File: config.mk
export PLATFORM = asap7
export DESIGN_NAME = lsu
export DESIGN_NICKNAME = d
export VERILOG_FILES = /design/src/rtl/lsu.sv
export SDC_FILE = /design/constraint.sdc
export NUM_CORES = 1
export LEC_CHECK = 0
export ABC_AREA = 1
export BUFFER_PORTS_ARGS = -buffer_cell BUFx2_ASAP7_75t_R
export CAP_MARGIN = 5
export CORE_ASPECT_RATIO = 1.75
export CORE_MARGIN = 0.5
export CORE_UTILIZATION = 45
export CORNER = WC
export CTS_CLUSTER_SIZE = 25
export DETAILED_ROUTE_END_ITERATION = 8
export PLACE_DENSITY = 0.72
export REMOVE_ABC_BUFFERS = 1
export SYNTH_ARGS = -nofsm -noshare
export SYNTH_HDL_FRONTEND = slang
export SYNTH_SLANG_ARGS = --single-unit
File: constraint.sdc
# times in ps, capacitances in fF
create_clock -name clk -period 675 [get_ports clk]
set_clock_uncertainty 20 [all_clocks]
set_input_delay 135 -clock clk [delete_from_list [all_inputs] [get_ports clk]]
set_output_delay 135 -clock clk [all_outputs]
set_load 3 [all_outputs]
File: src/rtl/lsu.sv
// Load/store unit: single outstanding access, IDLE/REQ/WAIT bus handshake,
// byte/half/word formatting with alignment checks and a response timeout.
module lsu #(
  parameter int unsigned TIMEOUT_CYCLES = 255
) (
  input  logic        clk,
  input  logic        rst_n,
  input  logic        req_valid_i,
  output logic        req_ready_o,
  input  logic        req_we_i,
  input  logic [31:0] req_addr_i,
  input  logic [31:0] req_wdata_i,
  input  logic [1:0]  req_size_i,
  input  logic        req_unsigned_i,
  input  logic [4:0]  req_rd_i,
  output logic        rsp_valid_o,
  output logic [4:0]  rsp_rd_o,
  output logic [31:0] rsp_data_o,
  output logic        rsp_err_o,
  output logic        mem_req_o,
  input  logic        mem_gnt_i,
  output logic        mem_we_o,
  output logic [31:0] mem_addr_o,
  output logic [3:0]  mem_be_o,
  output logic [31:0] mem_wdata_o,
  input  logic        mem_rvalid_i,
  input  logic [31:0] mem_rdata_i,
  output logic        busy_o
);

  localparam int unsigned CW = ($clog2(TIMEOUT_CYCLES + 1) > 8) ? $clog2(TIMEOUT_CYCLES + 1) : 8;

  typedef enum logic [1:0] {S_IDLE, S_REQ, S_WAIT} state_t;

  state_t      r_state, w_next;
  logic        r_we, r_unsigned;
  logic [31:0] r_addr, r_wdata;
  logic [1:0]  r_size;
  logic [4:0]  r_rd;
  logic [CW-1:0] r_cnt;
  logic        r_rsp_valid, r_rsp_err;
  logic [4:0]  r_rsp_rd;
  logic [31:0] r_rsp_data;

  logic        w_accept, w_misalign, w_timeout, w_busy;
  logic [3:0]  w_be;
  logic [31:0] w_wdata, w_shifted, w_load;

  assign w_accept  = req_valid_i && (r_state == S_IDLE);
  assign w_misalign = (req_size_i == 2'b11) ||
                      ((req_size_i == 2'b01) && req_addr_i[0]) ||
                      ((req_size_i == 2'b10) && (req_addr_i[1:0] != 2'b00));
  assign w_busy    = (r_state != S_IDLE);
  // counter reaches TIMEOUT_CYCLES on the edge where this is true
  assign w_timeout = w_busy && (r_cnt == CW'(TIMEOUT_CYCLES - 1));

  always_ff @(posedge clk or negedge rst_n) begin
    if (!rst_n) r_state <= S_IDLE;
    else        r_state <= w_next;
  end

  always_comb begin
    w_next = r_state;
    case (r_state)
      S_IDLE: if (w_accept && !w_misalign) w_next = S_REQ;
      S_REQ:  if (w_timeout) w_next = S_IDLE;
              else if (mem_gnt_i) w_next = S_WAIT;
      S_WAIT: if (mem_rvalid_i || w_timeout) w_next = S_IDLE;
      default: w_next = S_IDLE;
    endcase
  end

  always_ff @(posedge clk or negedge rst_n) begin
    if (!rst_n) begin
      r_we <= 1'b0; r_unsigned <= 1'b0; r_addr <= '0; r_wdata <= '0;
      r_size <= '0; r_rd <= '0; r_cnt <= '0;
    end else if (w_accept) begin
      r_we <= req_we_i; r_unsigned <= req_unsigned_i; r_addr <= req_addr_i;
      r_wdata <= req_wdata_i; r_size <= req_size_i; r_rd <= req_rd_i; r_cnt <= '0;
    end else if (w_busy) begin
      r_cnt <= r_cnt + 1'b1;
    end
  end

  always_comb begin
    w_shifted = mem_rdata_i >> {r_addr[1:0], 3'b000};
    case (r_size)
      2'b00:   w_load = r_unsigned ? {24'h0, w_shifted[7:0]}  : {{24{w_shifted[7]}}, w_shifted[7:0]};
      2'b01:   w_load = r_unsigned ? {16'h0, w_shifted[15:0]} : {{16{w_shifted[15]}}, w_shifted[15:0]};
      default: w_load = w_shifted;
    endcase
  end

  always_ff @(posedge clk or negedge rst_n) begin
    if (!rst_n) begin
      r_rsp_valid <= 1'b0; r_rsp_err <= 1'b0; r_rsp_rd <= '0; r_rsp_data <= '0;
    end else begin
      r_rsp_valid <= 1'b0;
      if (w_accept && w_misalign) begin
        r_rsp_valid <= 1'b1; r_rsp_err <= 1'b1; r_rsp_rd <= '0; r_rsp_data <= '0;
      end else if ((r_state == S_WAIT) && mem_rvalid_i) begin
        r_rsp_valid <= 1'b1; r_rsp_err <= 1'b0;
        r_rsp_rd    <= r_we ? 5'd0 : r_rd;
        r_rsp_data  <= r_we ? 32'd0 : w_load;
      end else if (w_timeout) begin
        r_rsp_valid <= 1'b1; r_rsp_err <= 1'b1; r_rsp_rd <= '0; r_rsp_data <= '0;
      end
    end
  end

  always_comb begin
    case (r_size)
      2'b00:   begin w_be = 4'b0001 << r_addr[1:0]; w_wdata = {4{r_wdata[7:0]}};  end
      2'b01:   begin w_be = 4'b0011 << r_addr[1:0]; w_wdata = {2{r_wdata[15:0]}}; end
      default: begin w_be = 4'b1111;                w_wdata = r_wdata;            end
    endcase
  end

  // bus fields are driven only while requesting so they read 0 from reset
  always_comb begin
    req_ready_o = (r_state == S_IDLE);
    busy_o      = w_busy;
    mem_req_o   = (r_state == S_REQ);
    mem_we_o    = mem_req_o & r_we;
    mem_addr_o  = mem_req_o ? {r_addr[31:2], 2'b00} : '0;
    mem_be_o    = mem_req_o ? w_be : '0;
    mem_wdata_o = mem_req_o ? w_wdata : '0;
    rsp_valid_o = r_rsp_valid;
    rsp_err_o   = r_rsp_err;
    rsp_rd_o    = r_rsp_rd;
    rsp_data_o  = r_rsp_data;
  end

endmodule
==> out/metrics.cfg, run 1 <==
[global_routing]
globalRoutem4Util=0.0397
grt_pass1_vias=7797
grt_max_degree=71
grt_pass1_wl_um=3900
grt.busiest_layer=M3
globalRoute.totalOverflow=0
use_m3=0.252
grt.total_usage=0.114
grtUsagem2=0.223

[logic_synthesis]
synth_area_leaders=DFFASRHQNx1 (43%), AO21x1 (7.4%), OAI21x1 (6.8%)
synth_common_cells=INVx1 (124), DFFASRHQNx1 (122), AO21x1 (91)
yosysWarnings=1
yosysTopAreaCellShare=0.430
synthesis.instances=818
ys_seq_elements=122
netlist_area_um2=108
synthFlopType=DFFASRHQNx1
ys_seq_area_frac=0.430
avgSynthCellArea_um2=0.131
synth-async-reset-ratio=1.00
yosysTopAreaCell=DFFASRHQNx1
yosysMostFrequentCell=INVx1
yosysUniqueCellTypes=27

[clocking]
cts_tree=built
clkTransAtPathRegs_ps=21
clock-sinks=122
h-tree-depth=4
clock_latency_ps=124
cts_root_buffer=BUFx4
cts.path.max_buffers=2
cts_made_buffers=17

[power_and_ir_drop]
power.total_w=0.00110
p_leak_nw=1400
cellPowerDensity_nw_per_um2=8190
max-vdd-ir-drop_mv=1.79

[route]
drtIter0Drc=134
routed-via-count=8089
drc=0
post_drt_wl_per_cell_um=1.89
dr.pass1.iters=3
wl_um=2460
ant_nets=0
drt-vias-per-instance=6.23

[setup_path]
cp.arrival_ps=496
required_ps=520
crit_path_start_kind=register
cp-end-kind=output port
path_class=reg -> out
crit_fanout=15

[placement]
port_buffers=218
place_ws_ps=112
dpl_cell_area_um2=129
place_congestion=0.559
dpl.hpwl_um=1790

[floorplan]
die_w_um=12.7
chipHeight_um=21.4
ios=221
rows=75
start_util=0.457
die_area_um2=272
core_area_um2=235

[timing]
holdWs_ps=15.1
drv_slew=0
setup_violations=0
min_period_ps=651
rsz0062_at_grt=false
finalHoldViolCount=0
worstMarginPinSlew_ps=259
max_freq_mhz=1540
fin_crit_sh=0.964
fin_ws_ps=24.3
slew_headroom=0.192

[final_layout]
finish.instance_area_um2=135
drive_gt1_frac=0.361
area_delta_synth_final_pct=25.2
fin_nets=1246
n_antenna_cell=0
postLayoutCoreUtil=0.573
fill_cells=1334

[hold_path]
worstHoldPathType=in -> async

[outcome]
status=complete, no violations

[flow_run]
cap_viol_max_count=0

[logic make-up (layout without fill, tap and decap cells)]
| group | count (synthesis) | after routing | synth area share |
|---|---|---|---|
| simple gates | 271 | 271 | 0.241 |
| compound gates | 233 | 233 | 0.224 |
| buf+inv | 190 | 398 | 0.104 |
| flops | 122 | 122 | 0.430 |
| other cells | 2 | 124 | 0.000814 |
[per-stage QoR]
step	setup TNS, ps	cells
after detailed placement	0	1262
after global placement	0	1262
after CTS	0	1298
final	0	1298
after global routing	0	1298
after floorplan	-45620	878
[sequential cells by signal (all words and copies together), names as in the netlist]
signal / flops
r_cnt: 8
rsp_data_o: 32
r_rd: 5
r_wdata: 32
rsp_valid_o: 1
r_addr: 32
rsp_err_o: 1
r_unsigned: 1
r_size: 2
rsp_rd_o: 5
r_state: 2
r_we: 1
[path summary, 6_finish.rpt]
check	start	end	slack [ps]	cells past startpoint
min in group clk	req_addr_i[22]	r_addr[22]	20	2
worst min register to register	rsp_data_o[14]	rsp_data_o[14]	61	1
worst max register to register	r_state[0]	rsp_data_o[27]	133	6
worst max-delay path	r_size[1]	mem_wdata_o[24]	24	6
max in group asynchronous	rst_n	rsp_data_o[28]	445	2
worst min-delay path	rst_n	rsp_valid_o	15	1
[cell type report]
| class | instances | area [um2] | area share |
|---|---|---|---|
| Multi-Input combinational cell | 504 | 50.0 | 0.372 |
| Timing Repair Buffer | 239 | 17.8 | 0.132 |
| Inverter | 128 | 5.72 | 0.0425 |
| Sequential cell | 122 | 46.2 | 0.344 |
| Tie cell | 124 | 5.42 | 0.0403 |
| Clock buffer | 26 | 4.59 | 0.0341 |
| Tap cell | 150 | 4.37 | 0.0325 |
| Clock inverter | 5 | 0.394 | 0.00292 |
[where the power goes]
| part | total, W | switching (W) | leakage [nW] | internal, W |
|---|---|---|---|---|
| clock | 0.000177 | 0.0000666 | 97.7 | 0.000110 |
| combinational | 0.000625 | 0.000359 | 1040 | 0.000266 |
| sequential | 0.000300 | 0.0000387 | 263 | 0.000261 |
[cells in the final DEF, fill, tap and decap left out, types with 6 or more instances in the layout]
cell           n
OA21x2        42
AO21x1        91
NAND2x2       13
AND2x2        76
AOI21x1       27
TIEHIx1      122
NAND2x1       44
NOR2x1        63
BUFx2        231
AND3x1        48
OAI21x1       63
OR3x1          6
BUFx3          6
NAND3x1       18
BUFx10        18
DFFASRHQNx1  122
INVx1        123
[repair_timing]
item / 4_1_cts / 5_1_grt
setup buffers: 5 / 0
hold buffers: 0 / 0
endpoints found under the hold margin: 0 / 0
endpoints found under the setup margin: 9 / 7
gates resized for setup: 0 / 4
[critical path: stages, from the launching register on]
cell and delay [ps]:
DFFASRHQNx1 119, BUFx4f 66, NAND2x1 42, NOR2x1 27
AO21x1 38, OA21x2 38, BUFx2 37
[layer usage]
layer,share of wire,routed length [um]
M7,0,0
M6,0,0
M5,0.046,114
M4,0.082,201
M3,0.54,1320
M2,0.33,823
(Power assumes the default switching activity.)
==> run 2, diff against run 1 <==
--- a/config.mk
+++ b/config.mk
@@ -5,7 +5,6 @@
 export SDC_FILE = /design/constraint.sdc
 export NUM_CORES = 1
 export LEC_CHECK = 0
-export ABC_AREA = 1
 export BUFFER_PORTS_ARGS = -buffer_cell BUFx2_ASAP7_75t_R
 export CAP_MARGIN = 5
 export CORE_ASPECT_RATIO = 1.75
==> out/metrics.cfg, run 2 <==
[route]
routed-via-count=7800
dr_wl_m3_um=1270
drt-vias-per-instance=6.49
wl_um=2390
dr.pass1.iters=3
drc=0
m4_length_um=230
ant_nets=0
post_drt_wl_per_cell_um=1.99
drt-m2-wl_um=781
drtIter0Drc=191

[clocking]
clock-sinks=122
cts.path.max_buffers=2
h-tree-depth=4
clkTransAtPathRegs_ps=23
clock_latency_ps=123
hold_buffers=0
cts_tree=built
cts_made_buffers=17
cts_root_buffer=BUFx4

[final_layout]
n_antenna_cell=0
fin_nets=1152
mostFrequentLayoutCell=BUFx2
finish.instance_area_um2=126
postLayoutCoreUtil=0.565
area_delta_synth_final_pct=23.8
drive_gt1_frac=0.367
mostFrequentLayoutCells=BUFx2 (233), DFFASRHQNx1 (122), TIEHIx1 (122), AO21x1 (116), NOR2x1 (91)

[timing]
worstMarginPinSlew_ps=246
max_freq_mhz=1540
setup_violations=0
rsz0062_at_grt=false
holdWs_ps=19.8
min_period_ps=648
finalHoldViolCount=0
slew_headroom=0.232
fin_crit_sh=0.960
drv_slew=0

[floorplan]
start_util=0.457
ios=221
die_area_um2=258
rows=73
chipHeight_um=20.9
core_area_um2=222
die_w_um=12.4

[setup_path]
crit_path_start_kind=register
path_class=reg -> out
required_ps=520
cp.arrival_ps=493
crit_fanout=25
cp-end-kind=output port

[logic_synthesis]
yosysMostFrequentCell=DFFASRHQNx1
ys_seq_elements=122
synthAdderAreaFrac=0
synth_compound_area_frac=0.217
ys_seq_area_frac=0.455
synth-async-reset-ratio=1.00
netlist_area_um2=102
yosysUniqueCellTypes=28
synth_area_leaders=DFFASRHQNx1 (46%), AO21x1 (10%), NOR2x1 (7.8%)
yosys.area_share.xor_xnor=0.00158
yosysTopAreaCellShare=0.455
avgSynthCellArea_um2=0.133
synthSimpleGateAreaFrac=0.205
synth_comb_area_leader=compound AO/OA/AOI/OAI gates
yosysTopAreaCell=DFFASRHQNx1
synth_common_cells=DFFASRHQNx1 (122), AO21x1 (116), NOR2x1 (91)
synthesis.instances=765
synthFlopType=DFFASRHQNx1
yosysWarnings=1

[placement]
dpl.hpwl_um=1720
place_congestion=0.552
dpl_cell_area_um2=120
port_buffers=218

[outcome]
status=complete, no violations

[power_and_ir_drop]
p_leak_nw=1290
max-vdd-ir-drop_mv=2.71
cellPowerDensity_nw_per_um2=5990

[global_routing]
grt.total_usage=0.114
grt_max_degree=70
globalRoute.totalOverflow=0
grt_pass1_vias=7417
grt_pass1_wl_um=3670

[hold_path]
worstHoldPathType=in -> reg

[flow_run]
cap_viol_max_count=0

==> run 2: cell count changes in the layout (fill, tap and decap cells not counted), sizes merged, moves of 11 or more <==
| cell | previous run | this run |
|---|---|---|
| AND2 | 77 | 51 |
| AND3 | 48 | 25 |
| AO21 | 91 | 116 |
| AO32 | 2 | 31 |
| AOI21 | 27 | 0 |
| INV | 133 | 96 |
| NAND2 | 57 | 28 |
| NAND3 | 18 | 0 |
| NOR2 | 65 | 91 |
| OA21 | 42 | 2 |
| OA211 | 4 | 42 |
| OAI21 | 63 | 3 |
| OR2 | 0 | 11 |
| OR3 | 6 | 23 |
==> run 2: kinds of logic after synthesis <==
logic type	count (synthesis)
compound gates	212
simple gates	236
xor+xnor	1
other cells	2
buf+inv	192
flops	122
==> run 2: critical path, cell delays in order (launching register included) <==
cell and delay (ps):
DFFASRHQNx1 123, INVx2 33, BUFx3 83, NAND2x1 25
OA211x2 62, BUFx2 38
==> run 2: metrics by stage <==
stage / TNS, ps / power, W / instances / worst slack [ps]
3_3_place_gp: 0 / 0.000576 / 1165 / 121
3_5_place_dp: 0 / 0.000578 / 1165 / 108
6_report: 0 / 0.000754 / 1201 / 26.9
2_1_floorplan: -31683 / 0.000503 / 783 / -403
4_1_cts: 0 / 0.000754 / 1197 / 6.82
5_1_grt: 0 / 0.000782 / 1201 / 1.16
==> run 2: metal layers <==
| metal | vias up | part of all wire | track usage |
|---|---|---|---|
| M1 | 2940 | - | - |
| M2 | 4218 | 0.33 | 0.232 |
| M3 | 522 | 0.53 | 0.251 |
| M4 | 120 | 0.096 | 0.0321 |
| M5 | 0 | 0.045 | 0.0398 |
| M6 | 0 | 0 | 0 |
| M7 | - | 0 | 0 |
==> run 2: area by class of cell <==
cell class | count | area (um2)
sequential | 122 | 46.2
clock inverter | 8 | 0.729
multi-input combinational | 449 | 43.0
tie | 124 | 5.42
fill | 1270 | 96.7
inverter | 88 | 3.92
clock buffer | 24 | 4.24
tap | 146 | 4.26
timing repair buffer | 240 | 17.9
==> run 2: worst paths after layout <==
path / startpoint / end / slack [ps] / cells past startpoint
setup reg to reg: r_addr[0] / rsp_data_o[21] / 112 / 5
hold / removal: req_wdata_i[20] / r_wdata[20] / 20 / 2
setup / recovery: r_size[1] / mem_wdata_o[21] / 27 / 5
hold reg to reg: rsp_data_o[13] / rsp_data_o[13] / 79 / 2
max in group asynchronous: rst_n / r_cnt[2] / 431 / 2
min in group asynchronous: rst_n / r_addr[28] / 26 / 1
==> run 2: what timing repair did <==
item | in CTS | in global routing
setup buffers | 0 | 4
setup endpoints to repair | 9 | 9
resized for setup | 3 | 3
==> run 2: power by group <==
part	switching [W]	total (W)	internal, W
Combinational	0.000179	0.000331	0.000152
Clock	0.0000708	0.000175	0.000105
Sequential	0.0000378	0.000247	0.000209
Total	0.000287	0.000754	0.000465
==> run 3, diff against run 2 <==
--- a/config.mk
+++ b/config.mk
@@ -7,7 +7,6 @@
 export LEC_CHECK = 0
 export BUFFER_PORTS_ARGS = -buffer_cell BUFx2_ASAP7_75t_R
 export CAP_MARGIN = 5
-export CORE_ASPECT_RATIO = 1.75
 export CORE_MARGIN = 0.5
 export CORE_UTILIZATION = 45
 export CORNER = WC
==> out/metrics.cfg, run 3 (synthesized netlist as in run 2, its figures left out) <==
[clocking]
cts_made_buffers=17
clock_latency_ps=123
cts_tree=built
clock-sinks=122
h-tree-depth=4
clkTransAtPathRegs_ps=25
cts.path.max_buffers=2
cts_root_buffer=BUFx4

[final_layout]
area_delta_synth_final_pct=23.1
fin_nets=1149
fill_cells=1240
mostFrequentLayoutCells=BUFx2 (232), DFFASRHQNx1 (122), TIEHIx1 (122), AO21x1 (116), NOR2x1 (91)
mostFrequentLayoutCell=BUFx2
postLayoutCoreUtil=0.563
n_antenna_cell=0
drive_gt1_frac=0.366

[timing]
setup_violations=0
min_period_ps=647
worstMarginPinSlew_ps=273
holdWs_ps=19.2
max_freq_mhz=1550
slew_headroom=0.148
rsz0062_at_grt=false
finalHoldViolCount=0
fin_crit_sh=0.958
tns_ps=0
drv_slew=0

[setup_path]
slowest_delay_ps=117
crit_path_start_kind=register
path_class=reg -> out
cp_top_family=buffers and inverters
cpMostUsedCell=INVx1
required_ps=520
crit_buf_inv=4
critPathSlowestCell=DFFASRHQNx1
cp.arrival_ps=492
crit_fanout=42
cp_cell_sequence=INVx1 -> NAND2x1 -> BUFx8 -> AO221x1 -> INVx1 -> BUFx2
cp-end-kind=output port

[floorplan]
chipHeight_um=16.0
start_util=0.457
core_area_um2=222
ios=221
die_area_um2=257
die_w_um=16.0
rows=55

[route]
wl_um=2350
post_drt_wl_per_cell_um=2.02
dr.pass1.iters=4
drtIter0Drc=160
drt-vias-per-instance=6.70
routed-via-count=7788
ant_nets=0
drc=0

[global_routing]
grt.busiest_layer=M2
grt_pass1_vias=7270
globalRoute.totalOverflow=0
globalRoutem4Util=0.0560
grt_max_degree=83
grt_pass1_wl_um=3700
grtUsagem2=0.253
use_m3=0.212
grt.total_usage=0.112

[placement]
port_buffers=218
dpl.hpwl_um=1680
place_congestion=0.580

[power_and_ir_drop]
p_leak_nw=1280
max-vdd-ir-drop_mv=1.93
cellPowerDensity_nw_per_um2=6010

[hold_path]
worstHoldPathType=in -> reg

[outcome]
status=complete, no violations

[flow_run]
cap_viol_max_count=0

[run 3: worst reg2reg max path, stage delays in order (launching register included)]
cell,delay [ps]
DFFASRHQNx1,96
BUFx2,63
NAND2x2,42
INVx2,35
NAND2x1,26
OR2x2,34
AND3x2,117
AO32x1,84
[run 3: what timing repair did]
item,CTS,global route
gates resized for setup,3,4
hold buffers,0,0
endpoints found under the setup margin,10,23
cloned,0,0
setup buffers,0,3
[run 3: final cells by class]
type                            instances  area (um2)  share of cell area
Tie cell                              124        5.42              0.0434
Sequential cell                       122        46.2               0.370
Timing Repair Buffer                  237        17.6               0.141
Tap cell                              110        3.21              0.0256
Clock buffer                           18        3.57              0.0286
Clock inverter                         14        1.98              0.0159
Multi-Input combinational cell        449        43.1               0.345
Inverter                               88        3.94              0.0315
[run 3: final timing paths]
kind                           startpoint             end  slack, ps  cells past startpoint
max reg2reg                    r_state[1]     rsp_rd_o[1]        123                      7
max in group asynchronous           rst_n     r_wdata[17]        410                      2
min                        req_addr_i[15]      r_addr[15]         19                      2
min reg2reg                rsp_data_o[11]  rsp_data_o[11]         80                      2
min in group asynchronous           rst_n   rsp_data_o[3]         29                      1
max                            r_state[0]     mem_be_o[1]         28                      6
[run 3: per-layer routing]
metal	part of all wire	up-vias	wire length [um]
M1	-	2934	-
M2	0.35	4168	821
M3	0.47	570	1100
M4	0.14	116	337
M5	0.035	0	81
M6	0	0	0
M7	0	-	0
[run 3: stage by stage]
step	total power, W	cells	worst slack (ps)	area, um2
2_1_floorplan	0.000503	783	-403	98.6
3_3_place_gp	0.000574	1127	120	119
3_5_place_dp	0.000577	1127	113	119
4_1_cts	0.000752	1159	1.32	125
5_1_grt	0.000779	1162	2.85	125
6_report	0.000752	1162	28.1	125
[run 3: report_power, final]
group / switching (W) / internal [W]
combinational: 0.000177 / 0.000151
sequential: 0.0000392 / 0.000209
clock: 0.0000788 / 0.0000962
total: 0.000295 / 0.000456
